Note: the PDK is modified. The flow below ran on ASAP7 with modified .lib files, in which the cells' delays, pin capacitances and power were randomly rescaled. The results are therefore not those of the original ASAP7. The other PDK files (.lef, .gds, wire RC) are unchanged.

$ cat config.mk
export PLATFORM = asap7
export DESIGN_NAME = trap_sequencer_flat
export DESIGN_NICKNAME = d
export VERILOG_FILES = /design/src/rtl/trap_sequencer_if.sv /design/src/rtl/trap_sequencer.sv /design/src/flat_wrapper.sv
export SDC_FILE = /design/constraint.sdc
export NUM_CORES = 1
export LEC_CHECK = 0
export ABC_AREA = 1
export BUFFER_PORTS_ARGS = -buffer_cell BUFx2_ASAP7_75t_R
export CORE_ASPECT_RATIO = 1.2
export CORE_MARGIN = 2
export CORE_UTILIZATION = 37
export CORNER = TC
export DETAILED_ROUTE_END_ITERATION = 10
export GPL_TIMING_DRIVEN = 0
export PLACE_DENSITY = 0.57
export SYNTH_ARGS = -nofsm -noshare
export SYNTH_HDL_FRONTEND = slang
export SYNTH_SLANG_ARGS = --single-unit
export TC_NLDM_LIB_FILES = /design/modified/asap7sc7p5t_AO_RVT_TT_nldm_211120.lib /design/modified/asap7sc7p5t_INVBUF_RVT_TT_nldm_220122.lib /design/modified/asap7sc7p5t_OA_RVT_TT_nldm_211120.lib /design/modified/asap7sc7p5t_SIMPLE_RVT_TT_nldm_211120.lib /design/modified/asap7sc7p5t_SEQ_RVT_TT_nldm_220123.lib
$ cat constraint.sdc
# times in ps, capacitances in fF
create_clock -name clk_i -period 1745 [get_ports clk_i]
set_input_delay 436.25 -clock clk_i [delete_from_list [all_inputs] [get_ports clk_i]]
set_output_delay 436.25 -clock clk_i [all_outputs]
set_load 2 [all_outputs]
$ cat src/rtl/trap_sequencer_if.sv
// Trap sequencer request, CSR-file and redirect signals bundled into one port.
interface trap_sequencer_if #(
  parameter int MXLEN   = 64,
  parameter int NUM_INT = 14
);
  logic               exc_valid_i;
  logic               exc_ready_o;
  logic [5:0]         exc_cause_i;
  logic [MXLEN-1:0]   exc_pc_i;
  logic [MXLEN-1:0]   exc_tval_i;
  logic               mret_valid_i;
  logic [NUM_INT-1:0] int_pending_i;
  logic [MXLEN-1:0]   int_pc_i;
  logic [MXLEN-1:0]   mstatus_i;
  logic [MXLEN-1:0]   mtvec_i;
  logic [MXLEN-1:0]   mepc_i;
  logic               csr_we_o;
  logic [11:0]        csr_addr_o;
  logic [MXLEN-1:0]   csr_wdata_o;
  logic               flush_o;
  logic               redirect_valid_o;
  logic [MXLEN-1:0]   redirect_pc_o;
  logic [1:0]         priv_o;
  logic               busy_o;

  modport master (
    output exc_valid_i, exc_cause_i, exc_pc_i, exc_tval_i, mret_valid_i,
           int_pending_i, int_pc_i, mstatus_i, mtvec_i, mepc_i,
    input  exc_ready_o, csr_we_o, csr_addr_o, csr_wdata_o, flush_o,
           redirect_valid_o, redirect_pc_o, priv_o, busy_o
  );

  modport slave (
    input  exc_valid_i, exc_cause_i, exc_pc_i, exc_tval_i, mret_valid_i,
           int_pending_i, int_pc_i, mstatus_i, mtvec_i, mepc_i,
    output exc_ready_o, csr_we_o, csr_addr_o, csr_wdata_o, flush_o,
           redirect_valid_o, redirect_pc_o, priv_o, busy_o
  );
endinterface

$ cat src/rtl/trap_sequencer.sv
// M-mode trap entry/return: 4 CSR writes + redirect (trap) or 1 write + redirect (mret).
// Requests are accepted only in IDLE; a pending interrupt holds off exceptions and mret.
module trap_sequencer #(
  parameter int MXLEN   = 64,
  parameter int NUM_INT = 14
) (
  input  logic            clk_i,
  input  logic            rst_i,
  trap_sequencer_if.slave bus
);
  localparam logic [1:0]  PRIV_M       = 2'b11;
  localparam logic [11:0] CSR_MSTATUS  = 12'h300;
  localparam logic [11:0] CSR_MEPC     = 12'h341;
  localparam logic [11:0] CSR_MCAUSE   = 12'h342;
  localparam logic [11:0] CSR_MTVAL    = 12'h343;
  localparam int          MIE_B        = 3;
  localparam int          MPIE_B       = 7;
  localparam int          MPRV_B       = 17;
  localparam int          PW           = (NUM_INT > 14) ? NUM_INT : 14;

  typedef enum logic [2:0] {
    IDLE, W_MEPC, W_MCAUSE, W_MTVAL, W_MSTATUS, REDIRECT, R_MSTATUS, R_REDIRECT
  } state_t;

  state_t           state_q;
  logic [1:0]       priv_q;
  logic             intr_q;
  logic [5:0]       code_q;
  logic [MXLEN-1:0] tval_q, mstatus_q, mtvec_q, mepc_q;
  logic             csr_we_q, flush_q, redir_vld_q;
  logic [11:0]      csr_addr_q;
  logic [MXLEN-1:0] csr_wdata_q, redir_pc_q;

  logic [PW-1:0]    pend_d;
  logic [5:0]       int_code_d;
  logic             int_take_d;
  logic [MXLEN-1:0] sel_pc_d, mcause_d, trap_target_d;

  function automatic logic [MXLEN-1:0] trap_mstatus(input logic [MXLEN-1:0] m, input logic [1:0] p);
    trap_mstatus          = m;
    trap_mstatus[MPIE_B]  = m[MIE_B];
    trap_mstatus[MIE_B]   = 1'b0;
    trap_mstatus[12:11]   = p;
  endfunction

  function automatic logic [MXLEN-1:0] ret_mstatus(input logic [MXLEN-1:0] m);
    ret_mstatus          = m;
    ret_mstatus[MIE_B]   = m[MPIE_B];
    ret_mstatus[MPIE_B]  = 1'b1;
    ret_mstatus[12:11]   = 2'b00;
    if (m[12:11] != PRIV_M) ret_mstatus[MPRV_B] = 1'b0;
  endfunction

  assign pend_d     = PW'(bus.int_pending_i);
  assign int_take_d = (|bus.int_pending_i) && (bus.mstatus_i[MIE_B] || priv_q != PRIV_M);
  assign sel_pc_d   = int_take_d ? bus.int_pc_i : bus.exc_pc_i;
  assign mcause_d   = {intr_q, {(MXLEN-7){1'b0}}, code_q};

  // Later assignments win, so the preferred order 11,3,7,9,1,5,13 is applied last-to-first.
  always_comb begin
    int_code_d = '0;
    for (int i = PW-1; i >= 0; i--)
      if (pend_d[i]) int_code_d = 6'(i);
    if (pend_d[13]) int_code_d = 6'd13;
    if (pend_d[5])  int_code_d = 6'd5;
    if (pend_d[1])  int_code_d = 6'd1;
    if (pend_d[9])  int_code_d = 6'd9;
    if (pend_d[7])  int_code_d = 6'd7;
    if (pend_d[3])  int_code_d = 6'd3;
    if (pend_d[11]) int_code_d = 6'd11;
  end

  always_comb begin
    trap_target_d = {mtvec_q[MXLEN-1:2], 2'b00};
    if (mtvec_q[1:0] == 2'b01 && intr_q)
      trap_target_d = trap_target_d + MXLEN'({code_q, 2'b00});
  end

  always_ff @(posedge clk_i or posedge rst_i) begin
    if (rst_i) begin
      state_q     <= IDLE;
      priv_q      <= PRIV_M;
      intr_q      <= 1'b0;
      code_q      <= '0;
      tval_q      <= '0;
      mstatus_q   <= '0;
      mtvec_q     <= '0;
      mepc_q      <= '0;
      csr_we_q    <= 1'b0;
      csr_addr_q  <= '0;
      csr_wdata_q <= '0;
      flush_q     <= 1'b0;
      redir_vld_q <= 1'b0;
      redir_pc_q  <= '0;
    end else begin
      csr_we_q    <= 1'b0;
      csr_addr_q  <= '0;
      csr_wdata_q <= '0;
      redir_vld_q <= 1'b0;
      redir_pc_q  <= '0;
      unique case (state_q)
        IDLE: begin
          if (int_take_d || bus.exc_valid_i || bus.mret_valid_i) begin
            mstatus_q <= bus.mstatus_i;
            mtvec_q   <= bus.mtvec_i;
            mepc_q    <= bus.mepc_i;
            intr_q    <= int_take_d;
            code_q    <= int_take_d ? int_code_d : bus.exc_cause_i;
            tval_q    <= (!int_take_d && bus.exc_valid_i) ? bus.exc_tval_i : '0;
            flush_q   <= 1'b1;
            csr_we_q  <= 1'b1;
            if (int_take_d || bus.exc_valid_i) begin
              state_q     <= W_MEPC;
              csr_addr_q  <= CSR_MEPC;
              csr_wdata_q <= {sel_pc_d[MXLEN-1:1], 1'b0};
            end else begin
              state_q     <= R_MSTATUS;
              csr_addr_q  <= CSR_MSTATUS;
              csr_wdata_q <= ret_mstatus(bus.mstatus_i);
            end
          end
        end
        W_MEPC: begin
          state_q     <= W_MCAUSE;
          csr_we_q    <= 1'b1;
          csr_addr_q  <= CSR_MCAUSE;
          csr_wdata_q <= mcause_d;
        end
        W_MCAUSE: begin
          state_q     <= W_MTVAL;
          csr_we_q    <= 1'b1;
          csr_addr_q  <= CSR_MTVAL;
          csr_wdata_q <= tval_q;
        end
        W_MTVAL: begin
          state_q     <= W_MSTATUS;
          csr_we_q    <= 1'b1;
          csr_addr_q  <= CSR_MSTATUS;
          csr_wdata_q <= trap_mstatus(mstatus_q, priv_q);
        end
        W_MSTATUS: begin
          state_q     <= REDIRECT;
          redir_vld_q <= 1'b1;
          redir_pc_q  <= trap_target_d;
        end
        REDIRECT: begin
          state_q <= IDLE;
          flush_q <= 1'b0;
          priv_q  <= PRIV_M;
        end
        R_MSTATUS: begin
          state_q     <= R_REDIRECT;
          redir_vld_q <= 1'b1;
          redir_pc_q  <= {mepc_q[MXLEN-1:1], 1'b0};
        end
        R_REDIRECT: begin
          state_q <= IDLE;
          flush_q <= 1'b0;
          priv_q  <= (mstatus_q[12:11] == 2'b10) ? 2'b00 : mstatus_q[12:11];
        end
        default: state_q <= IDLE;
      endcase
    end
  end

  assign bus.exc_ready_o      = (state_q == IDLE) && !int_take_d;
  assign bus.csr_we_o         = csr_we_q;
  assign bus.csr_addr_o       = csr_addr_q;
  assign bus.csr_wdata_o      = csr_wdata_q;
  assign bus.flush_o          = flush_q;
  assign bus.redirect_valid_o = redir_vld_q;
  assign bus.redirect_pc_o    = redir_pc_q;
  assign bus.priv_o           = priv_q;
  assign bus.busy_o           = (state_q != IDLE);
endmodule
$ cat src/flat_wrapper.sv
// flat-port wrapper written by rule: the top's interface ports become plain ports
module trap_sequencer_flat 
#(
  parameter int MXLEN   = 64,
  parameter int NUM_INT = 14
)
  (clk_i, rst_i, bus_exc_valid_i, bus_exc_cause_i, bus_exc_pc_i, bus_exc_tval_i, bus_mret_valid_i, bus_int_pending_i, bus_int_pc_i, bus_mstatus_i, bus_mtvec_i, bus_mepc_i, bus_exc_ready_o, bus_csr_we_o, bus_csr_addr_o, bus_csr_wdata_o, bus_flush_o, bus_redirect_valid_o, bus_redirect_pc_o, bus_priv_o, bus_busy_o);
  trap_sequencer_if #(.MXLEN(MXLEN), .NUM_INT(NUM_INT)) bus_i ();
  input  logic clk_i;
  input  logic rst_i;
  input wire logic [$bits(bus_i.exc_valid_i)-1:0] bus_exc_valid_i;
  input wire logic [$bits(bus_i.exc_cause_i)-1:0] bus_exc_cause_i;
  input wire logic [$bits(bus_i.exc_pc_i)-1:0] bus_exc_pc_i;
  input wire logic [$bits(bus_i.exc_tval_i)-1:0] bus_exc_tval_i;
  input wire logic [$bits(bus_i.mret_valid_i)-1:0] bus_mret_valid_i;
  input wire logic [$bits(bus_i.int_pending_i)-1:0] bus_int_pending_i;
  input wire logic [$bits(bus_i.int_pc_i)-1:0] bus_int_pc_i;
  input wire logic [$bits(bus_i.mstatus_i)-1:0] bus_mstatus_i;
  input wire logic [$bits(bus_i.mtvec_i)-1:0] bus_mtvec_i;
  input wire logic [$bits(bus_i.mepc_i)-1:0] bus_mepc_i;
  output wire logic [$bits(bus_i.exc_ready_o)-1:0] bus_exc_ready_o;
  output wire logic [$bits(bus_i.csr_we_o)-1:0] bus_csr_we_o;
  output wire logic [$bits(bus_i.csr_addr_o)-1:0] bus_csr_addr_o;
  output wire logic [$bits(bus_i.csr_wdata_o)-1:0] bus_csr_wdata_o;
  output wire logic [$bits(bus_i.flush_o)-1:0] bus_flush_o;
  output wire logic [$bits(bus_i.redirect_valid_o)-1:0] bus_redirect_valid_o;
  output wire logic [$bits(bus_i.redirect_pc_o)-1:0] bus_redirect_pc_o;
  output wire logic [$bits(bus_i.priv_o)-1:0] bus_priv_o;
  output wire logic [$bits(bus_i.busy_o)-1:0] bus_busy_o;
  assign bus_i.exc_valid_i = bus_exc_valid_i;
  assign bus_i.exc_cause_i = bus_exc_cause_i;
  assign bus_i.exc_pc_i = bus_exc_pc_i;
  assign bus_i.exc_tval_i = bus_exc_tval_i;
  assign bus_i.mret_valid_i = bus_mret_valid_i;
  assign bus_i.int_pending_i = bus_int_pending_i;
  assign bus_i.int_pc_i = bus_int_pc_i;
  assign bus_i.mstatus_i = bus_mstatus_i;
  assign bus_i.mtvec_i = bus_mtvec_i;
  assign bus_i.mepc_i = bus_mepc_i;
  assign bus_exc_ready_o = bus_i.exc_ready_o;
  assign bus_csr_we_o = bus_i.csr_we_o;
  assign bus_csr_addr_o = bus_i.csr_addr_o;
  assign bus_csr_wdata_o = bus_i.csr_wdata_o;
  assign bus_flush_o = bus_i.flush_o;
  assign bus_redirect_valid_o = bus_i.redirect_valid_o;
  assign bus_redirect_pc_o = bus_i.redirect_pc_o;
  assign bus_priv_o = bus_i.priv_o;
  assign bus_busy_o = bus_i.busy_o;
  trap_sequencer #(.MXLEN(MXLEN), .NUM_INT(NUM_INT)) u_core (.clk_i(clk_i), .rst_i(rst_i), .bus(bus_i));
endmodule
$ cat asap7_excerpts/config.mk
# Excerpt of asap7/config.mk
# The design's config.mk overrides what is set with ?=.
export DONT_USE_CELLS          = *x1p*_ASAP7* *xp*_ASAP7*
export DONT_USE_CELLS          += SDF* ICG*
export IO_PLACER_H             ?= M4
export IO_PLACER_V             ?= M5
export MIN_ROUTING_LAYER       ?= M2
export MIN_CLK_ROUTING_LAYER   ?= M4
export MAX_ROUTING_LAYER       ?= M7
$ cat asap7_excerpts/tech.lef
# Excerpt of asap7/lef/asap7_tech_1x_201209.lef
LAYER M2
  TYPE ROUTING ;
  DIRECTION HORIZONTAL ;
  WIDTH 0.018 ;
  PITCH 0.045 0.036 ;
END M2
LAYER M3
  TYPE ROUTING ;
  DIRECTION VERTICAL ;
  PITCH 0.036 ;
  WIDTH 0.018 ;
END M3
LAYER M4
  TYPE ROUTING ;
  DIRECTION HORIZONTAL ;
  PITCH 0.048 ;
  WIDTH 0.024 ;
END M4
LAYER M5
  TYPE ROUTING ;
  DIRECTION VERTICAL ;
  PITCH 0.048 ;
  WIDTH 0.024 ;
END M5
LAYER M6
  TYPE ROUTING ;
  DIRECTION HORIZONTAL ;
  PITCH 0.064 ;
  WIDTH 0.032 ;
END M6
LAYER M7
  TYPE ROUTING ;
  DIRECTION VERTICAL ;
  PITCH 0.064 ;
  WIDTH 0.032 ;
  TYPE ROUTING ;
  DIRECTION VERTICAL ;
END M7
# Excerpt of asap7/lef/asap7sc7p5t_28_R_1x_220121a.lef
SITE asap7sc7p5t
  CLASS CORE ;
  SIZE 0.054 BY 0.270 ;
END asap7sc7p5t
$ cat asap7_excerpts/setRC.tcl
# Excerpt of asap7/setRC.tcl
# kohm/um and fF/um, for estimates until the routed wires are extracted.
set_layer_rc -layer M2 -resistance 4.62311E-02 -capacitance 1.84542E-01
set_layer_rc -layer M3 -resistance 3.63251E-02 -capacitance 1.53955E-01
set_layer_rc -layer M4 -resistance 2.03083E-02 -capacitance 1.89434E-01
set_layer_rc -layer M5 -resistance 1.93005E-02 -capacitance 1.71593E-01
set_layer_rc -layer M6 -resistance 1.18619E-02 -capacitance 1.76146E-01
set_layer_rc -layer M7 -resistance 1.25311E-02 -capacitance 1.47030E-01
set_wire_rc -signal -resistance 3.23151E-02 -capacitance 1.73323E-01
set_wire_rc -clock -resistance 5.13971E-02 -capacitance 1.44549E-01
$ cat asap7_excerpts/modified/cells.lib
/* Modified .lib (not the original ASAP7 values) */
/* Excerpt of the modified library that the flow read. Cells: for some kinds of gate, the type with
   the most instances after synthesis (run 1). Some cells of the worst setup path after layout (run
   1) are included. Delay tables are given for some arcs of that path, cut to the rows and columns
   near its slews and loads. The other tables are samples, cut to their first index points. Units
   and nominal conditions, the same in each file, are given once. Everything else is left out. */
/* /design/modified/asap7sc7p5t_AO_RVT_TT_nldm_211120.lib (modified) */
library (asap7sc7p5t_AO_RVT_TT_nldm_211120) {
  delay_model : table_lookup;
  capacitive_load_unit (1,ff);
  leakage_power_unit : "1pW";
  time_unit : "1ps";
  voltage_unit : "1V";
  input_threshold_pct_fall : 50;
  input_threshold_pct_rise : 50;
  nom_voltage : 0.7;
  output_threshold_pct_fall : 50;
  output_threshold_pct_rise : 50;
  slew_lower_threshold_pct_fall : 10;
  slew_lower_threshold_pct_rise : 10;
  slew_upper_threshold_pct_fall : 90;
  slew_upper_threshold_pct_rise : 90;
  lu_table_template (delay_template_7x7_x1) {
    variable_1 : input_net_transition;
    variable_2 : total_output_net_capacitance;
  }
  cell (AO21x1_ASAP7_75t_R) {
    area : 0.08748;
    leakage_power () {
      value : 84.9331;
    }
    pin (Y) {
      direction : output;
      function : "(A1 * A2) + (B)";
      timing () {
        related_pin : "A1";
        timing_sense : positive_unate;
        timing_type : combinational;
        cell_rise (delay_template_7x7_x1) {
          index_1 ("5, 10");
          index_2 ("0.72, 1.44, 2.88");
          values ( \
            "13.1262, 15.7026, 20.3841", \
            "13.9984, 16.5735, 21.2507" \
          );
        }
      }
    }
    pin (A1) {
      direction : input;
      capacitance : 0.556025;
    }
    pin (A2) {
      direction : input;
      capacitance : 0.57002;
    }
    pin (B) {
      direction : input;
      capacitance : 0.570737;
    }
  }
}
/* /design/modified/asap7sc7p5t_INVBUF_RVT_TT_nldm_220122.lib (modified) */
library (asap7sc7p5t_INVBUF_RVT_TT_nldm_211120) {
  lu_table_template (delay_template_7x7_x1) {
    variable_1 : input_net_transition;
    variable_2 : total_output_net_capacitance;
  }
  cell (BUFx2_ASAP7_75t_R) {
    area : 0.0729;
    leakage_power () {
      value : 54.5704;
    }
    pin (Y) {
      direction : output;
      function : "A";
      timing () {
        related_pin : "A";
        timing_sense : positive_unate;
        timing_type : combinational;
        cell_rise (delay_template_7x7_x1) {
          index_1 ("20, 40, 80");
          index_2 ("1.44, 2.88, 5.76");
          values ( \
            "16.8779, 19.3914, 23.9667", \
            "20.9981, 23.5904, 28.2134", \
            "26.5814, 29.2509, 33.9074" \
          );
        }
        cell_fall (delay_template_7x7_x1) {
          index_1 ("5, 10");
          index_2 ("2.88, 5.76, 11.52");
          values ( \
            "16.3535, 20.3532, 27.7086", \
            "17.6508, 21.651, 29.0068" \
          );
        }
      }
    }
    pin (A) {
      direction : input;
      capacitance : 0.635792;
    }
  }
  cell (INVx1_ASAP7_75t_R) {
    area : 0.04374;
    leakage_power () {
      value : 19.9519;
    }
    pin (Y) {
      direction : output;
      function : "!A";
      timing () {
        related_pin : "A";
        timing_sense : negative_unate;
        timing_type : combinational;
        cell_rise (delay_template_7x7_x1) {
          index_1 ("5, 10");
          index_2 ("0.72, 1.44");
          values ( \
            "4.55872, 6.49523", \
            "5.74158, 7.66649" \
          );
        }
      }
    }
    pin (A) {
      direction : input;
      capacitance : 0.526939;
    }
  }
}
/* /design/modified/asap7sc7p5t_OA_RVT_TT_nldm_211120.lib (modified) */
library (asap7sc7p5t_OA_RVT_TT_nldm_211120) {
  lu_table_template (delay_template_7x7_x1) {
    variable_1 : input_net_transition;
    variable_2 : total_output_net_capacitance;
  }
  power_lut_template (power_template_7x7_x1) {
    variable_1 : input_transition_time;
    variable_2 : total_output_net_capacitance;
  }
  cell (OA21x2_ASAP7_75t_R) {
    area : 0.10206;
    leakage_power () {
      value : 117.363;
    }
    pin (Y) {
      direction : output;
      function : "(A1 * B) + (A2 * B)";
      internal_power () {
        related_pin : "B";
        when : "(!A1 * A2)";
        rise_power (power_template_7x7_x1) {
          index_1 ("5, 10");
          index_2 ("1.44, 2.88");
          values ( \
            "0.200809, 0.210513", \
            "0.196528, 0.20594" \
          );
        }
      }
    }
    pin (A1) {
      direction : input;
      capacitance : 0.538043;
    }
    pin (A2) {
      direction : input;
      capacitance : 0.567344;
    }
    pin (B) {
      direction : input;
      capacitance : 0.555474;
    }
  }
  cell (OAI21x1_ASAP7_75t_R) {
    area : 0.11664;
    pin (Y) {
      direction : output;
      function : "(!A1 * !A2) + (!B)";
      timing () {
        related_pin : "A2";
        timing_sense : negative_unate;
        timing_type : combinational;
        cell_rise (delay_template_7x7_x1) {
          index_1 ("20, 40, 80");
          index_2 ("2.88, 5.76");
          values ( \
            "15.5421, 23.1541", \
            "18.9776, 26.7885", \
            "24.1558, 33.3911" \
          );
        }
      }
    }
    pin (A1) {
      direction : input;
      capacitance : 1.07903;
    }
    pin (A2) {
      direction : input;
      capacitance : 0.923922;
    }
    pin (B) {
      direction : input;
      capacitance : 1.21317;
    }
  }
}
/* /design/modified/asap7sc7p5t_SIMPLE_RVT_TT_nldm_211120.lib (modified) */
library (asap7sc7p5t_SIMPLE_RVT_TT_nldm_211120) {
  lu_table_template (delay_template_7x7_x1) {
    variable_1 : input_net_transition;
    variable_2 : total_output_net_capacitance;
  }
  power_lut_template (power_template_7x7_x1) {
    variable_1 : input_transition_time;
    variable_2 : total_output_net_capacitance;
  }
  cell (AND2x2_ASAP7_75t_R) {
    area : 0.08748;
    leakage_power () {
      value : 95.863;
    }
    pin (Y) {
      direction : output;
      function : "(A * B)";
      timing () {
        related_pin : "A";
        timing_sense : positive_unate;
        timing_type : combinational;
        cell_rise (delay_template_7x7_x1) {
          index_1 ("5, 10, 20");
          index_2 ("1.44, 2.88");
          values ( \
            "22.9573, 27.1906", \
            "24.3883, 28.6088", \
            "27.1157, 31.329" \
          );
        }
      }
    }
    pin (A) {
      direction : input;
      capacitance : 0.575158;
    }
    pin (B) {
      direction : input;
      capacitance : 0.626323;
    }
  }
  cell (FAx1_ASAP7_75t_R) {
    area : 0.20412;
    leakage_power () {
      value : 74.2661;
    }
    pin (CON) {
      direction : output;
      function : "(!A * !B) + (!A * !CI) + (!B * !CI)";
      timing () {
        related_pin : "A";
        timing_sense : negative_unate;
        timing_type : combinational;
        cell_rise (delay_template_7x7_x1) {
          index_1 ("5, 10");
          index_2 ("0.72, 1.44, 2.88");
          values ( \
            "16.5149, 21.3595, 30.9957", \
            "17.8905, 22.7814, 32.4057" \
          );
        }
      }
    }
    pin (SN) {
      direction : output;
      function : "(A * B * !CI) + (A * !B * CI) + (!A * B * CI) + (!A * !B * !CI)";
    }
    pin (A) {
      direction : input;
      capacitance : 1.57119;
    }
    pin (B) {
      direction : input;
      capacitance : 1.71717;
    }
    pin (CI) {
      direction : input;
      capacitance : 1.28524;
    }
  }
  cell (NAND2x1_ASAP7_75t_R) {
    area : 0.08748;
    leakage_power () {
      value : 54.7413;
    }
    pin (Y) {
      direction : output;
      function : "(!A) + (!B)";
      internal_power () {
        related_pin : "B";
        rise_power (power_template_7x7_x1) {
          index_1 ("5, 10");
          index_2 ("0.72, 1.44, 2.88");
          values ( \
            "0.308293, 0.320557, 0.330489", \
            "0.296165, 0.305773, 0.316887" \
          );
        }
      }
    }
    pin (A) {
      direction : input;
      capacitance : 1.28724;
    }
    pin (B) {
      direction : input;
      capacitance : 1.28743;
    }
  }
  cell (NAND2x2_ASAP7_75t_R) {
    area : 0.1458;
    pin (Y) {
      direction : output;
      function : "(!A) + (!B)";
      timing () {
        related_pin : "A";
        timing_sense : negative_unate;
        timing_type : combinational;
        cell_fall (delay_template_7x7_x1) {
          index_1 ("10, 20, 40, 80");
          index_2 ("11.52, 23.04, 46.08");
          values ( \
            "17.9937, 30.7392, 56.1909", \
            "19.8943, 32.6321, 58.1124", \
            "23.5761, 36.4132, 61.9112", \
            "29.309, 43.6331, 69.3404" \
          );
        }
      }
    }
    pin (A) {
      direction : input;
      capacitance : 2.49866;
    }
    pin (B) {
      direction : input;
      capacitance : 2.65138;
    }
  }
  cell (NOR2x1_ASAP7_75t_R) {
    area : 0.08748;
    leakage_power () {
      value : 61.5471;
    }
    pin (Y) {
      direction : output;
      function : "(!A * !B)";
      timing () {
        related_pin : "B";
        timing_sense : negative_unate;
        timing_type : combinational;
        cell_rise (delay_template_7x7_x1) {
          index_1 ("10, 20, 40");
          index_2 ("0.72, 1.44, 2.88, 5.76");
          values ( \
            "7.67363, 10.0562, 14.5142, 23.3902", \
            "9.69954, 12.5019, 17.0822, 25.9884", \
            "12.3837, 16.127, 22.0099, 31.1634" \
          );
        }
      }
    }
    pin (A) {
      direction : input;
      capacitance : 1.26171;
    }
    pin (B) {
      direction : input;
      capacitance : 1.28165;
    }
  }
  cell (OR4x1_ASAP7_75t_R) {
    area : 0.10206;
    leakage_power () {
      value : 43.5252;
    }
    pin (Y) {
      direction : output;
      function : "(A) + (B) + (C) + (D)";
      timing () {
        related_pin : "D";
        timing_sense : positive_unate;
        timing_type : combinational;
        cell_fall (delay_template_7x7_x1) {
          index_1 ("5, 10, 20");
          index_2 ("0.72, 1.44, 2.88");
          values ( \
            "28.9725, 32.1884, 37.4015", \
            "29.7708, 32.9768, 38.1892", \
            "31.2437, 34.4662, 39.678" \
          );
        }
      }
    }
    pin (A) {
      direction : input;
      capacitance : 0.775028;
    }
    pin (B) {
      direction : input;
      capacitance : 0.717411;
    }
    pin (C) {
      direction : input;
      capacitance : 0.71211;
    }
    pin (D) {
      direction : input;
      capacitance : 0.737402;
    }
  }
  cell (TIEHIx1_ASAP7_75t_R) {
    area : 0.04374;
    leakage_power () {
      value : 0.569941;
    }
    pin (H) {
      direction : output;
      function : "1";
    }
  }
  cell (XOR2x2_ASAP7_75t_R) {
    area : 0.16038;
    leakage_power () {
      value : 100.504;
    }
    pin (Y) {
      direction : output;
      function : "(A * !B) + (!A * B)";
      timing () {
        related_pin : "A";
        timing_sense : positive_unate;
        timing_type : combinational;
        when : "!B";
        cell_rise (delay_template_7x7_x1) {
          index_1 ("5, 10, 20");
          index_2 ("1.44, 2.88");
          values ( \
            "24.1892, 28.2916", \
            "25.4559, 29.5555", \
            "27.8047, 31.8852" \
          );
        }
      }
    }
    pin (A) {
      direction : input;
      capacitance : 1.17867;
    }
    pin (B) {
      direction : input;
      capacitance : 1.2442;
    }
  }
}
/* /design/modified/asap7sc7p5t_SEQ_RVT_TT_nldm_220123.lib (modified) */
library (asap7sc7p5t_SEQ_RVT_TT_nldm_220123) {
  lu_table_template (delay_template_7x7) {
    variable_1 : input_net_transition;
    variable_2 : total_output_net_capacitance;
  }
  power_lut_template (passive_power_template_7x1) {
    variable_1 : input_transition_time;
  }
  cell (DFFASRHQNx1_ASAP7_75t_R) {
    area : 0.37908;
    leakage_power () {
      value : 170.247;
    }
    pin (QN) {
      direction : output;
      function : "IQN";
      timing () {
        related_pin : "CLK";
        timing_sense : non_unate;
        timing_type : rising_edge;
        cell_rise (delay_template_7x7) {
          index_1 ("5, 10, 20");
          index_2 ("0.72, 1.44");
          values ( \
            "38.4645, 42.3544", \
            "39.758, 43.6467", \
            "42.2746, 46.1762" \
          );
        }
      }
    }
    pin (CLK) {
      direction : input;
      capacitance : 0.55085;
      internal_power () {
        when : "(!D * !RESETN * !SETN * !QN)";
        rise_power (passive_power_template_7x1) {
          index_1 ("5, 10, 20");
          values ( \
            "0.37382, 0.369751, 0.362919" \
          );
        }
      }
    }
    pin (D) {
      direction : input;
      capacitance : 0.668398;
    }
    pin (RESETN) {
      direction : input;
      capacitance : 0.88035;
    }
    pin (SETN) {
      direction : input;
      capacitance : 1.28455;
    }
    ff (IQN,IQNN) {
      clear : "!SETN";
      clocked_on : "CLK";
      next_state : "!D";
      preset : "!RESETN";
    }
  }
}
The following results are with the modified .lib, not the original.
# Word-level counts from Yosys, hierarchy flattened
# Index checks and enable logic that the tools add are counted.
# Widths: inputs -> output; s select.
op_classes:
  addsub: 1
  n_eq_ne: 12
  n_mux: 36
  reduce_logical: 18
op_table:
  columns: ["op", "n"]
  rows:
  - ["$mux 64", 5]
  - ["$pmux 64 s4", 1]
  - ["$pmux 64 s2", 1]
  - ["$add 64x8->64", 1]
  - ["$mux 4", 14]
  - ["$pmux 12 s4", 1]
  - ["$pmux 3 s7", 1]
  - ["$reduce_or 14->1", 1]
  - ["$eq 3x3->1 const B", 4]
  - ["$mux 12", 1]
  - ["$mux 7", 1]
  - ["$eq 3x2->1 const B", 2]
  - ["$mux 3", 2]
  - ["$mux 6", 1]
  - ["$logic_and 1x1->1", 4]
  - ["$mux 1", 4]
  - ["$ne 2x2->1 const B", 2]
  - ["$pmux 1 s2", 2]
  - ["$pmux 2 s2", 1]
  - ["$reduce_and 2->1", 2]
  - ["$reduce_bool 2->1", 2]
  - ["$reduce_or 2->1", 2]
  - ["$eq 3x1->1 const B", 1]
  - ["$logic_not 3->1", 1]
  - ["8 further kinds", 10]
totals:
  register_bits: 411
  inputBits: 408
  output_inout_bits: 147
  elab_cells: 81

# Logic depth before layout (Yosys ltp)
# Gate-level depths: netlist (run 1).
logic_depth:
  word_depth: 15
  depth_mapped: 13
  ltp_nobuf: 13

# Worst setup path after synthesis (run 1)
# No wires, ideal clock.
synth_timing:
  path_kind: "in2out"
  start: "in bus_int_pending_i[5]"
  end: "out bus_exc_ready_o"
  t_arrival_ps: 523.9
  t_required_ps: 1308.8
  setup_slack_ps: 784.9
  cell_stages: 4
  path_buffers: 0
  cell_sequence: "OR4x1 > OAI21x1 > NAND2x2 > NOR2x1"
synth_between:
  elab_chain_cells: 4
synth_lines:
  columns: ["item", "line", "rtl"]
  rows:
  - ["start, declared", "flat_wrapper.sv:16", "input wire logic [$bits(bus_i.int_pending_i)-1:0] bus_int_pending_i;"]
  - ["$reduce_or 14->1", "trap_sequencer.sv:55", "assign int_take_d = (|bus.int_pending_i) && (bus.mstatus_i[MIE_B] || priv_q != PRIV_M);"]
  - ["$logic_and 1x1->1", "trap_sequencer.sv:55", null]
  - ["$logic_not 1->1", "trap_sequencer.sv:166", "assign bus.exc_ready_o = (state_q == IDLE) && !int_take_d;"]
  - ["$logic_and 1x1->1", "trap_sequencer.sv:166", null]
  - ["end, declared", "flat_wrapper.sv:21", "output wire logic [$bits(bus_i.exc_ready_o)-1:0] bus_exc_ready_o;"]
# No other way between the ends.

# Worst setup path in the final report (run 1)
# Ends and elaborated chain as after synthesis.

# Use of the excerpt's cells after synthesis (run 1)
synth_cells_by_type:
  columns: ["cell", "n", "total_area_um2"]
  rows:
  - ["NAND2x1", 410, 35.867]
  - ["INVx1", 405, 17.715]
  - ["DFFASRHQNx1", 399, 151.253]
  - ["OA21x2", 211, 21.535]
  - ["NOR2x1", 205, 17.933]
  - ["AO21x1", 149, 13.035]
  - ["BUFx2", 140, 10.206]
  - ["OAI21x1", 113, 13.180]
  - ["OR4x1", 49, 5.001]
  - ["AND2x2", 40, 3.499]
  - ["XOR2x2", 2, 0.321]
  - ["FAx1", 1, 0.204]
  - ["NAND2x2", 1, 0.146]
  - ["TIEHIx1", 1, 0.044]
  - ["types not in the excerpt (18)", 302, 40.124]
  - ["all cells", 2428, 330.062]

# Cell delays on the worst setup path of the routed design (run 1)
# Extracted parasitics: loads include the wires, and delays are computed at the effective capacitance, not at the whole load.
layout_path_start:
  path_kind: "in2out"
  input_arrival_ps: 436.2
layout_arcs:
  columns: ["cell", "arc", "edge_in_out", "input_wire_delay_ps", "input_transition_ps", "fanout", "output_load_fF", "cell_delay_ps", "t_out_ps"]
  rows:
  - ["BUFx2", "A to Y", "fall to fall", 0.1, 0.2, 3, 3.63, 15.7, 452.1]
  - ["OR4x1", "D to Y", "fall to fall", 0.9, 13.9, 2, 2.54, 37.5, 490.4]
  - ["OAI21x1", "A2 to Y", "fall to rise", 0.2, 21.5, 3, 4.12, 18.9, 509.5]
  - ["NAND2x2", "A to Y", "rise to fall", 0.5, 30.0, 7, 12.25, 20.5, 530.5]
  - ["NOR2x1", "B to Y", "fall to rise", 0.8, 36.8, 3, 2.25, 18.7, 549.9]
  - ["BUFx2", "A to Y", "rise to rise", 0.2, 23.9, 1, 2.38, 19.2, 569.4]
layout_path_end:
  t_arrival_ps: 569.7
  t_required_ps: 1308.8
  setup_slack_ps: 739.1

The following results are with the modified .lib, not the original.
==> impl_metrics.tcl, run 1 <==
set metrics [dict create \
    wl_m2_um 3790 \
    clock_latency_ps 79 \
    fin_crit_ps 1006 \
    rsz0062_at_grt "false" \
    ctsHtreeMaxLevel 1 \
    fmax_mhz 994 \
    reg2reg_slack_ps 1423 \
    slew_headroom_pct 47.8 \
    root_buffer "BUFx8" \
    tritoncts "built" \
    synth_top_area_share_pct 45.8 \
    period_share_pct 57.6 \
    die_width_um 31.3 \
    netlist_top_cells_count "NAND2x1, INVx1, DFFASRHQNx1" \
    ant_nets 0 \
    cp_max_fo 7 \
    postCtsResizedCells 0 \
    drt_first_pass_iters 4 \
    grt_pass1_wl_um 15700 \
    min_path_type "reg2reg" \
    synth.ff_latch_count 399 \
    worst_slack_ps 739 \
    setup_viol 0 \
    r2r-end "u_core.mepc_q[32]$_DFFE_PP0P_" \
    holdPathEnd "u_core.bus.redirect_pc_o[5]$_DFF_PP0_" \
    crit_type "in2out" \
    maxCapViolations 0 \
    place_congestion 0.595 \
    dr_total_vias 26100 \
    seq_area_frac_synth_pct 45.8 \
    cts_buffers 22 \
    finalSetupTns_ps 0 \
    reg2reg_from "u_core.bus.priv_o[0]$_DFFE_PP1P_" \
    rows 120 \
    p_leak_uw 0.152 \
    crit_path_end_kind "output port" \
    avgSynthCellArea_um2 0.136 \
    cts.sinks 399 \
    grt_max_degree 67 \
    drv_slew 0 \
    cp_data_required_time_ps 1309 \
    start_util_pct 37.5 \
    die_h_um 36.7 \
    n_fill_cell 4757 \
    nets 3815 \
    cp.arrival_ps 570 \
    whs_path_depth 1 \
    synth.distinct_cells 32 \
    gr-usage-all-layers_pct 11.2 \
    drcViolationCount 0 \
    cts_setup_buffers 0 \
    yosys-top-cells-area "DFFASRHQNx1, NAND2x1, OA21x2" \
    synth_flop_cell "DFFASRHQNx1" \
    drt_iter0_markers 510 \
    syn_inst 2428 \
    pre_cts_slack_ps 740 \
    fin_skew_ps 11.9 \
    syn_to_final_growth_pct 23.8 \
    tightest_slew_ps 167 \
    ctsLongestPathBuffers 3 \
    synth_most_common_cell "NAND2x1" \
    reg2regPathDepth 10 \
    dieArea_mm2 0.00115 \
    synthesis.area_um2 330 \
    final_hold_viol_count 0 \
    dp_hpwl_um 9200 \
    grt_pass1_vias 23900 \
    wl_um 11100 \
    portBuffers 543 \
    grt.overflow.total 0 \
    core_area_um2 880 \
    synth_top_area_cell "DFFASRHQNx1" \
    holdBufCountCts 0 \
    wl_per_cell_um 2.99 \
    holdCritStartpoint "u_core.mepc_q[5]$_DFFE_PP0P_" \
    multi_input_area_um2 147 \
    status "finished, final reports clean" \
    routed_via_density 7.02 \
    synth-async-reset-ratio_pct 100 \
    start_kind "input pin" \
    wl_m4_um 1430 \
    vdd_drop_max_v 0.00214 \
    clk_pin_slew_ps 17 \
    power_density_mw_per_mm2 4290 \
    drive_above_1_share_pct 30.1 \
    antenna_cells 0 \
    wl_m3_um 5310 \
    seq_area_um2 151 \
    ys.warnings.count 1 \
    io_pins 555 \
]
where the power goes:
| group | internal (uW) | switching (uW) | leakage (uW) |
|---|---|---|---|
| sequential | 557 | 76.4 | 0.0398 |
| combinational | 407 | 464 | 0.107 |
| clock | 135 | 114 | 0.00526 |
area by class of cell:
cell class                      count  area share (%)
Tie cell                          407            4.36
Clock inverter                     14           0.567
Multi-Input combinational cell   1446            36.1
Tap cell                          301            2.15
Clock buffer                       25            1.82
Inverter                          406            4.36
Timing Repair Buffer              549            10.3
Sequential cell                   399            37.0
Buffer                            175            3.32
cells by family (layout without fill, tap and decap cells):
group,count (synthesis),count (layout),share of synthesized area (%)
fa+ha+maj,1,1,0.0618
buf+inv,581,1169,9.49
flops,399,399,45.8
xor+xnor,2,2,0.0972
other cells,2,407,0.0265
compound gates,645,645,21.9
simple gates,798,798,22.6
cells in the final DEF, fill, tap and decap left out, types with 62 or more instances in the layout:
cell / count
BUFx2: 683
OAI21x1: 113
TIEHIx1: 399
NOR2x1: 205
NAND2x1: 410
DFFASRHQNx1: 399
AO32x1: 62
INVx1: 405
OA21x2: 211
AO21x1: 149
flip-flops by register name, summed over array words and instances (netlist names):
signal                       count
u_core.bus.redirect_valid_o      1
u_core.bus.csr_wdata_o          64
u_core.code_q                    6
u_core.bus.flush_o               1
u_core.mepc_q                   63
u_core.mtvec_q                  64
u_core.state_q                   3
u_core.bus.redirect_pc_o        63
u_core.bus.csr_addr_o            4
u_core.tval_q                   64
u_core.intr_q                    1
u_core.mstatus_q                63
u_core.bus.priv_o                2
metal layers:
metal	track usage, %	share of wire [%]
M5	3.60	5.4
M3	22.8	48
M7	0	0
M4	5.06	13
M2	23.5	34
M6	0	0
metrics by stage:
step           util, %  std cells  area [um^2]  hold WS, ps  total power (uW)
6_report          46.4       3722          409         36.4              1750
5_1_grt           46.4       3722          409         39.6              1800
4_1_cts           46.4       3722          409         37.6              1760
3_5_place_dp      45.3       3683          399         43.9              1510
3_3_place_gp      45.0       3677          396         43.6              1510
2_1_floorplan        -       2833          348         41.7              1330
worst max path at each step:
stage                     cells past startpoint  slack [ps]            startpoint                          endpoint
after floorplan                               1         188                 rst_i  u_core.bus.priv_o[0]$_DFFE_PP1P_
after global placement                        2        -134                 rst_i  u_core.bus.priv_o[1]$_DFFE_PP1P_
after detailed placement                      6         740  bus_int_pending_i[5]                   bus_exc_ready_o
after CTS                                     6         740  bus_int_pending_i[5]                   bus_exc_ready_o
after global routing                          6         734  bus_int_pending_i[5]                   bus_exc_ready_o
final                                         6         739  bus_int_pending_i[5]                   bus_exc_ready_o
critical path, stage by stage:
cell     delay (ps)
BUFx2            16
OR4x1            37
OAI21x1          19
NAND2x2          21
NOR2x1           19
BUFx2            19
(Power assumes the default switching activity.)
==> run 2: changes to the inputs <==
clock period = 940 ps   (was 1745 ps; I/O delays follow)
The following results are with the modified .lib, not the original.
==> impl_metrics.tcl, run 2 (synthesis results as in run 1) <==
set metrics [dict create \
    status "finished, final reports clean" \
    grt_pass1_vias 24000 \
    clk_pin_slew_ps 17 \
    vdd_drop_max_v 0.00403 \
    reg2reg_from "u_core.bus.priv_o[0]$_DFFE_PP1P_" \
    final_cell_mix "BUFx2, NAND2x1, INVx1" \
    nets 3814 \
    routed_via_density 6.96 \
    power_density_mw_per_mm2 7990 \
    p_leak_uw 0.152 \
    clock_latency_ps 80 \
    antenna_cells 0 \
    core_area_um2 880 \
    final_common_cell "BUFx2" \
    slew_headroom_pct 14.1 \
    fin_skew_ps 10.7 \
    pre_cts_slack_ps 338 \
    wl_um 11100 \
    endpoint "bus_exc_ready_o" \
    min_path_type "reg2reg" \
    ctsHtreeMaxLevel 1 \
    ctsLongestPathBuffers 3 \
    start_kind "input pin" \
    n_fill_cell 4834 \
    maxCapViolations 0 \
    ant_nets 0 \
    reg2regPathDepth 10 \
    die_width_um 31.3 \
    drv_slew 0 \
    syn_to_final_growth_pct 23.4 \
    root_buffer "BUFx8" \
    cp_data_required_time_ps 705 \
    place_congestion 0.598 \
    final_cell_area_um2 407 \
    grt_max_degree 117 \
    dpl-instance-area_um2 398 \
    start_util_pct 37.5 \
    cp.arrival_ps 368 \
    tritoncts "built" \
    drive_above_1_share_pct 30.0 \
    tightest_slew_ps 275 \
    drt_first_pass_iters 4 \
    io_pins 555 \
    crit_path_end_kind "output port" \
    grt.overflow.total 0 \
    fmax_mhz 1660 \
    drcViolationCount 0 \
    final_hold_viol_count 0 \
    dp_hpwl_um 9160 \
    cp_max_fo 7 \
    worst_slack_ps 337 \
    cts_buffers 22 \
    crit_type "in2out" \
    drt_iter0_markers 453 \
    r2r-end "u_core.mepc_q[26]$_DFFE_PP0P_" \
    dr_total_vias 25900 \
    period_share_pct 64.2 \
    dieArea_mm2 0.00115 \
    fin_crit_ps 603 \
    reg2reg_slack_ps 618 \
    rsz0062_at_grt "false" \
    portBuffers 543 \
    die_h_um 36.7 \
    postCtsResizedCells 0 \
    rows 120 \
    cts.sinks 399 \
    grt_pass1_wl_um 15700 \
    gr-usage-all-layers_pct 11.2 \
    setup_viol 0 \
    wl_per_cell_um 2.99 \
    cts_setup_buffers 0 \
    crit_start "bus_int_pending_i[5]" \
    holdBufCountCts 0 \
]
## run 2: per-stage QoR
stage	cells	hold WS, ps	power [uW]	util (%)	TNS [ps]
floorplan	2833	41.7	2460	-	0
global placement	3677	43.6	2800	45.0	-86.8
detailed placement	3681	43.9	2810	45.2	0
CTS	3721	40.0	3270	46.2	0
global route	3722	39.8	3350	46.3	0
finish	3722	39.6	3250	46.3	0
## run 2: worst min-delay path by stage
stage / from / to / depth (start not counted) / slack (ps)
3_3_place_gp: u_core.mepc_q[5]$_DFFE_PP0P_ / u_core.bus.redirect_pc_o[5]$_DFF_PP0_ / 1 / 44
5_1_grt: u_core.mepc_q[35]$_DFFE_PP0P_ / u_core.bus.redirect_pc_o[35]$_DFF_PP0_ / 1 / 40
3_5_place_dp: u_core.mepc_q[9]$_DFFE_PP0P_ / u_core.bus.redirect_pc_o[9]$_DFF_PP0_ / 1 / 44
6_report: u_core.mepc_q[44]$_DFFE_PP0P_ / u_core.bus.redirect_pc_o[44]$_DFF_PP0_ / 1 / 40
4_1_cts: u_core.mepc_q[35]$_DFFE_PP0P_ / u_core.bus.redirect_pc_o[35]$_DFF_PP0_ / 1 / 40
2_1_floorplan: u_core.bus.priv_o[1]$_DFFE_PP1P_ / u_core.bus.priv_o[1]$_DFFE_PP1P_ / 1 / 42
## run 2: cell type report
type | count | area [um^2] | share of cell area (%)
Clock buffer | 27 | 7.79 | 1.91
Inverter | 406 | 17.9 | 4.39
Timing Repair Buffer | 548 | 41.8 | 10.3
Buffer | 175 | 13.6 | 3.33
Tap cell | 301 | 8.78 | 2.15
Tie cell | 407 | 17.8 | 4.37
Multi-Input combinational cell | 1446 | 147 | 36.2
Clock inverter | 13 | 1.11 | 0.272
Sequential cell | 399 | 151 | 37.1
## run 2: report_power, final
| part | total, uW | internal, uW | switching (uW) |
|---|---|---|---|
| Combinational | 1620 | 755 | 860 |
| Sequential | 1180 | 1040 | 142 |
| Clock | 461 | 256 | 205 |
## run 2: metal layers
layer	part of all wire [%]	GRT usage, %	wire length [um]	vias up
M1	-	-	-	9337
M2	34	23.2	3750	14400
M3	47	22.6	5270	1768
M4	13	5.39	1460	330
M5	5.6	3.80	625	12
M6	0.15	0.138	17	2
M7	0	0	0	-
## run 2: critical path, stage by stage
cell and delay [ps]:
BUFx2 15, OR4x1 37, OAI21x1 19, NAND2x2 21, NOR2x1 20, BUFx2 20
==> run 3: changes to the inputs <==
PLACE_DENSITY = 0.59   (was 0.57)
clock period = 535 ps   (was 940 ps; I/O delays follow)
The following results are with the modified .lib, not the original.
==> impl_metrics.tcl, run 3 (synthesis results as in run 1) <==
set metrics [dict create \
    nets 3814 \
    status "finished, final reports clean" \
    rsz0062_at_grt "false" \
    wl_um 11000 \
    whs_path_depth 1 \
    seq_area_um2 151 \
    period_share_pct 75.7 \
    ant_nets 0 \
    die_width_um 31.3 \
    setup_viol 0 \
    clk_pin_slew_ps 16 \
    reg2reg_from "u_core.bus.priv_o[0]$_DFFE_PP1P_" \
    power_density_mw_per_mm2 14000 \
    multi_input_area_um2 147 \
    vdd_drop_max_v 0.00719 \
    drive_above_1_share_pct 30.0 \
    routed_via_density 6.88 \
    p_leak_uw 0.152 \
    root_buffer "BUFx8" \
    clock_latency_ps 76 \
    slew_headroom_pct 6.35 \
    grt_max_degree 120 \
    pre_cts_slack_ps 111 \
    fin_crit_ps 405 \
    holdBufCountCts 0 \
    dr_total_vias 25600 \
    antenna_cells 0 \
    place_congestion 0.600 \
    final_common_cell "BUFx2" \
    reg2regPathDepth 9 \
    cp_max_fo 8 \
    start_util_pct 37.5 \
    gr-usage-all-layers_pct 11.0 \
    ctsHtreeMaxLevel 1 \
    holdPathEnd "u_core.bus.redirect_pc_o[11]$_DFF_PP0_" \
    drv_slew 0 \
    grt_pass1_wl_um 15300 \
    drt_first_pass_iters 6 \
    fmax_mhz 2470 \
    cts_setup_buffers 0 \
    tightest_slew_ps 300 \
    dp_hpwl_um 8990 \
    drcViolationCount 0 \
    maxCapViolations 0 \
    syn_to_final_growth_pct 23.4 \
    fin_skew_ps 9.30 \
    cp.arrival_ps 271 \
    die_h_um 36.7 \
    min_path_type "reg2reg" \
    wl_per_cell_um 2.96 \
    reg2reg_slack_ps 209 \
    r2r-end "u_core.bus.csr_wdata_o[62]$_DFF_PP0_" \
    io_pins 555 \
    drt_iter0_markers 479 \
    ctsLongestPathBuffers 3 \
    worst_slack_ps 130 \
    final_cell_mix "BUFx2, NAND2x1, INVx1" \
    crit_path_end_kind "output port" \
    crit_type "reg2out" \
    cts.sinks 399 \
    grt_pass1_vias 22700 \
    cp_data_required_time_ps 401 \
    final_hold_viol_count 0 \
    portBuffers 543 \
    rows 120 \
    holdCritStartpoint "u_core.mepc_q[11]$_DFFE_PP0P_" \
    n_fill_cell 4877 \
    finalPower_uw 5700 \
    postCtsResizedCells 0 \
    tritoncts "built" \
    core_area_um2 880 \
    cts_buffers 22 \
    dieArea_mm2 0.00115 \
    grt.overflow.total 0 \
    start_kind "register" \
]
==> run 3: worst max path at each step <==
| stage | from | to | slack, ps | depth (start not counted) |
|---|---|---|---|---|
| 3_5_place_dp | bus_int_pending_i[5] | u_core.bus.csr_wdata_o[18]$_DFF_PP0_ | 111 | 9 |
| 4_1_cts | u_core.state_q[1]$_DFFE_PP0P_ | bus_exc_ready_o | 127 | 6 |
| 6_report | u_core.state_q[1]$_DFFE_PP0P_ | bus_exc_ready_o | 130 | 6 |
| 2_1_floorplan | rst_i | u_core.bus.priv_o[0]$_DFFE_PP1P_ | 25 | 1 |
| 5_1_grt | u_core.state_q[1]$_DFFE_PP0P_ | bus_exc_ready_o | 119 | 6 |
| 3_3_place_gp | rst_i | u_core.bus.priv_o[1]$_DFFE_PP1P_ | -159 | 2 |
==> run 3: final cells by class <==
| class | instances | share of cell area [%] |
|---|---|---|
| plain buffers | 175 | 3.33 |
| clock buffers | 28 | 1.92 |
| clock inverters | 10 | 0.222 |
| inverters | 406 | 4.40 |
| multi-input cells | 1446 | 36.2 |
| flip-flops and latches | 399 | 37.1 |
| well taps | 301 | 2.16 |
| tie cells | 407 | 4.37 |
| repair buffers | 548 | 10.3 |
==> run 3: stage by stage <==
| step | util, % | setup TNS, ps | cells | hold WS, ps | instance area, um^2 |
|---|---|---|---|---|---|
| 3_3_place_gp | 45.0 | -6973 | 3677 | 43.4 | 396 |
| 3_5_place_dp | 45.2 | 0 | 3680 | 43.8 | 398 |
| 4_1_cts | 46.2 | 0 | 3718 | 39.0 | 406 |
| 2_1_floorplan | - | 0 | 2833 | 41.7 | 348 |
| 6_report | 46.3 | 0 | 3720 | 39.8 | 407 |
| 5_1_grt | 46.3 | 0 | 3720 | 40.3 | 407 |
==> run 3: worst max-delay path, cell delays in order, from the launching register on <==
cell         delay, ps
DFFASRHQNx1         41
BUFx2               29
NAND2x1             28
NOR2x1              26
INVx1               27
NOR2x1              22
BUFx2               20
==> run 3: report_power, final <==
part | leakage (uW) | total, uW | switching [uW] | internal [uW]
combinational | 0.107 | 2840 | 1510 | 1330
sequential | 0.0398 | 2070 | 245 | 1820
clock | 0.00513 | 802 | 356 | 446
==> run 3: per-layer routing <==
metal | up-vias | GRT usage [%] | wire length (um)
M1 | 9335 | - | -
M3 | 1739 | 21.8 | 5110
M6 | 4 | 0 | 4
M2 | 14200 | 23.3 | 3820
M5 | 10 | 3.96 | 650
M4 | 313 | 5.24 | 1410
M7 | - | 0 | 0
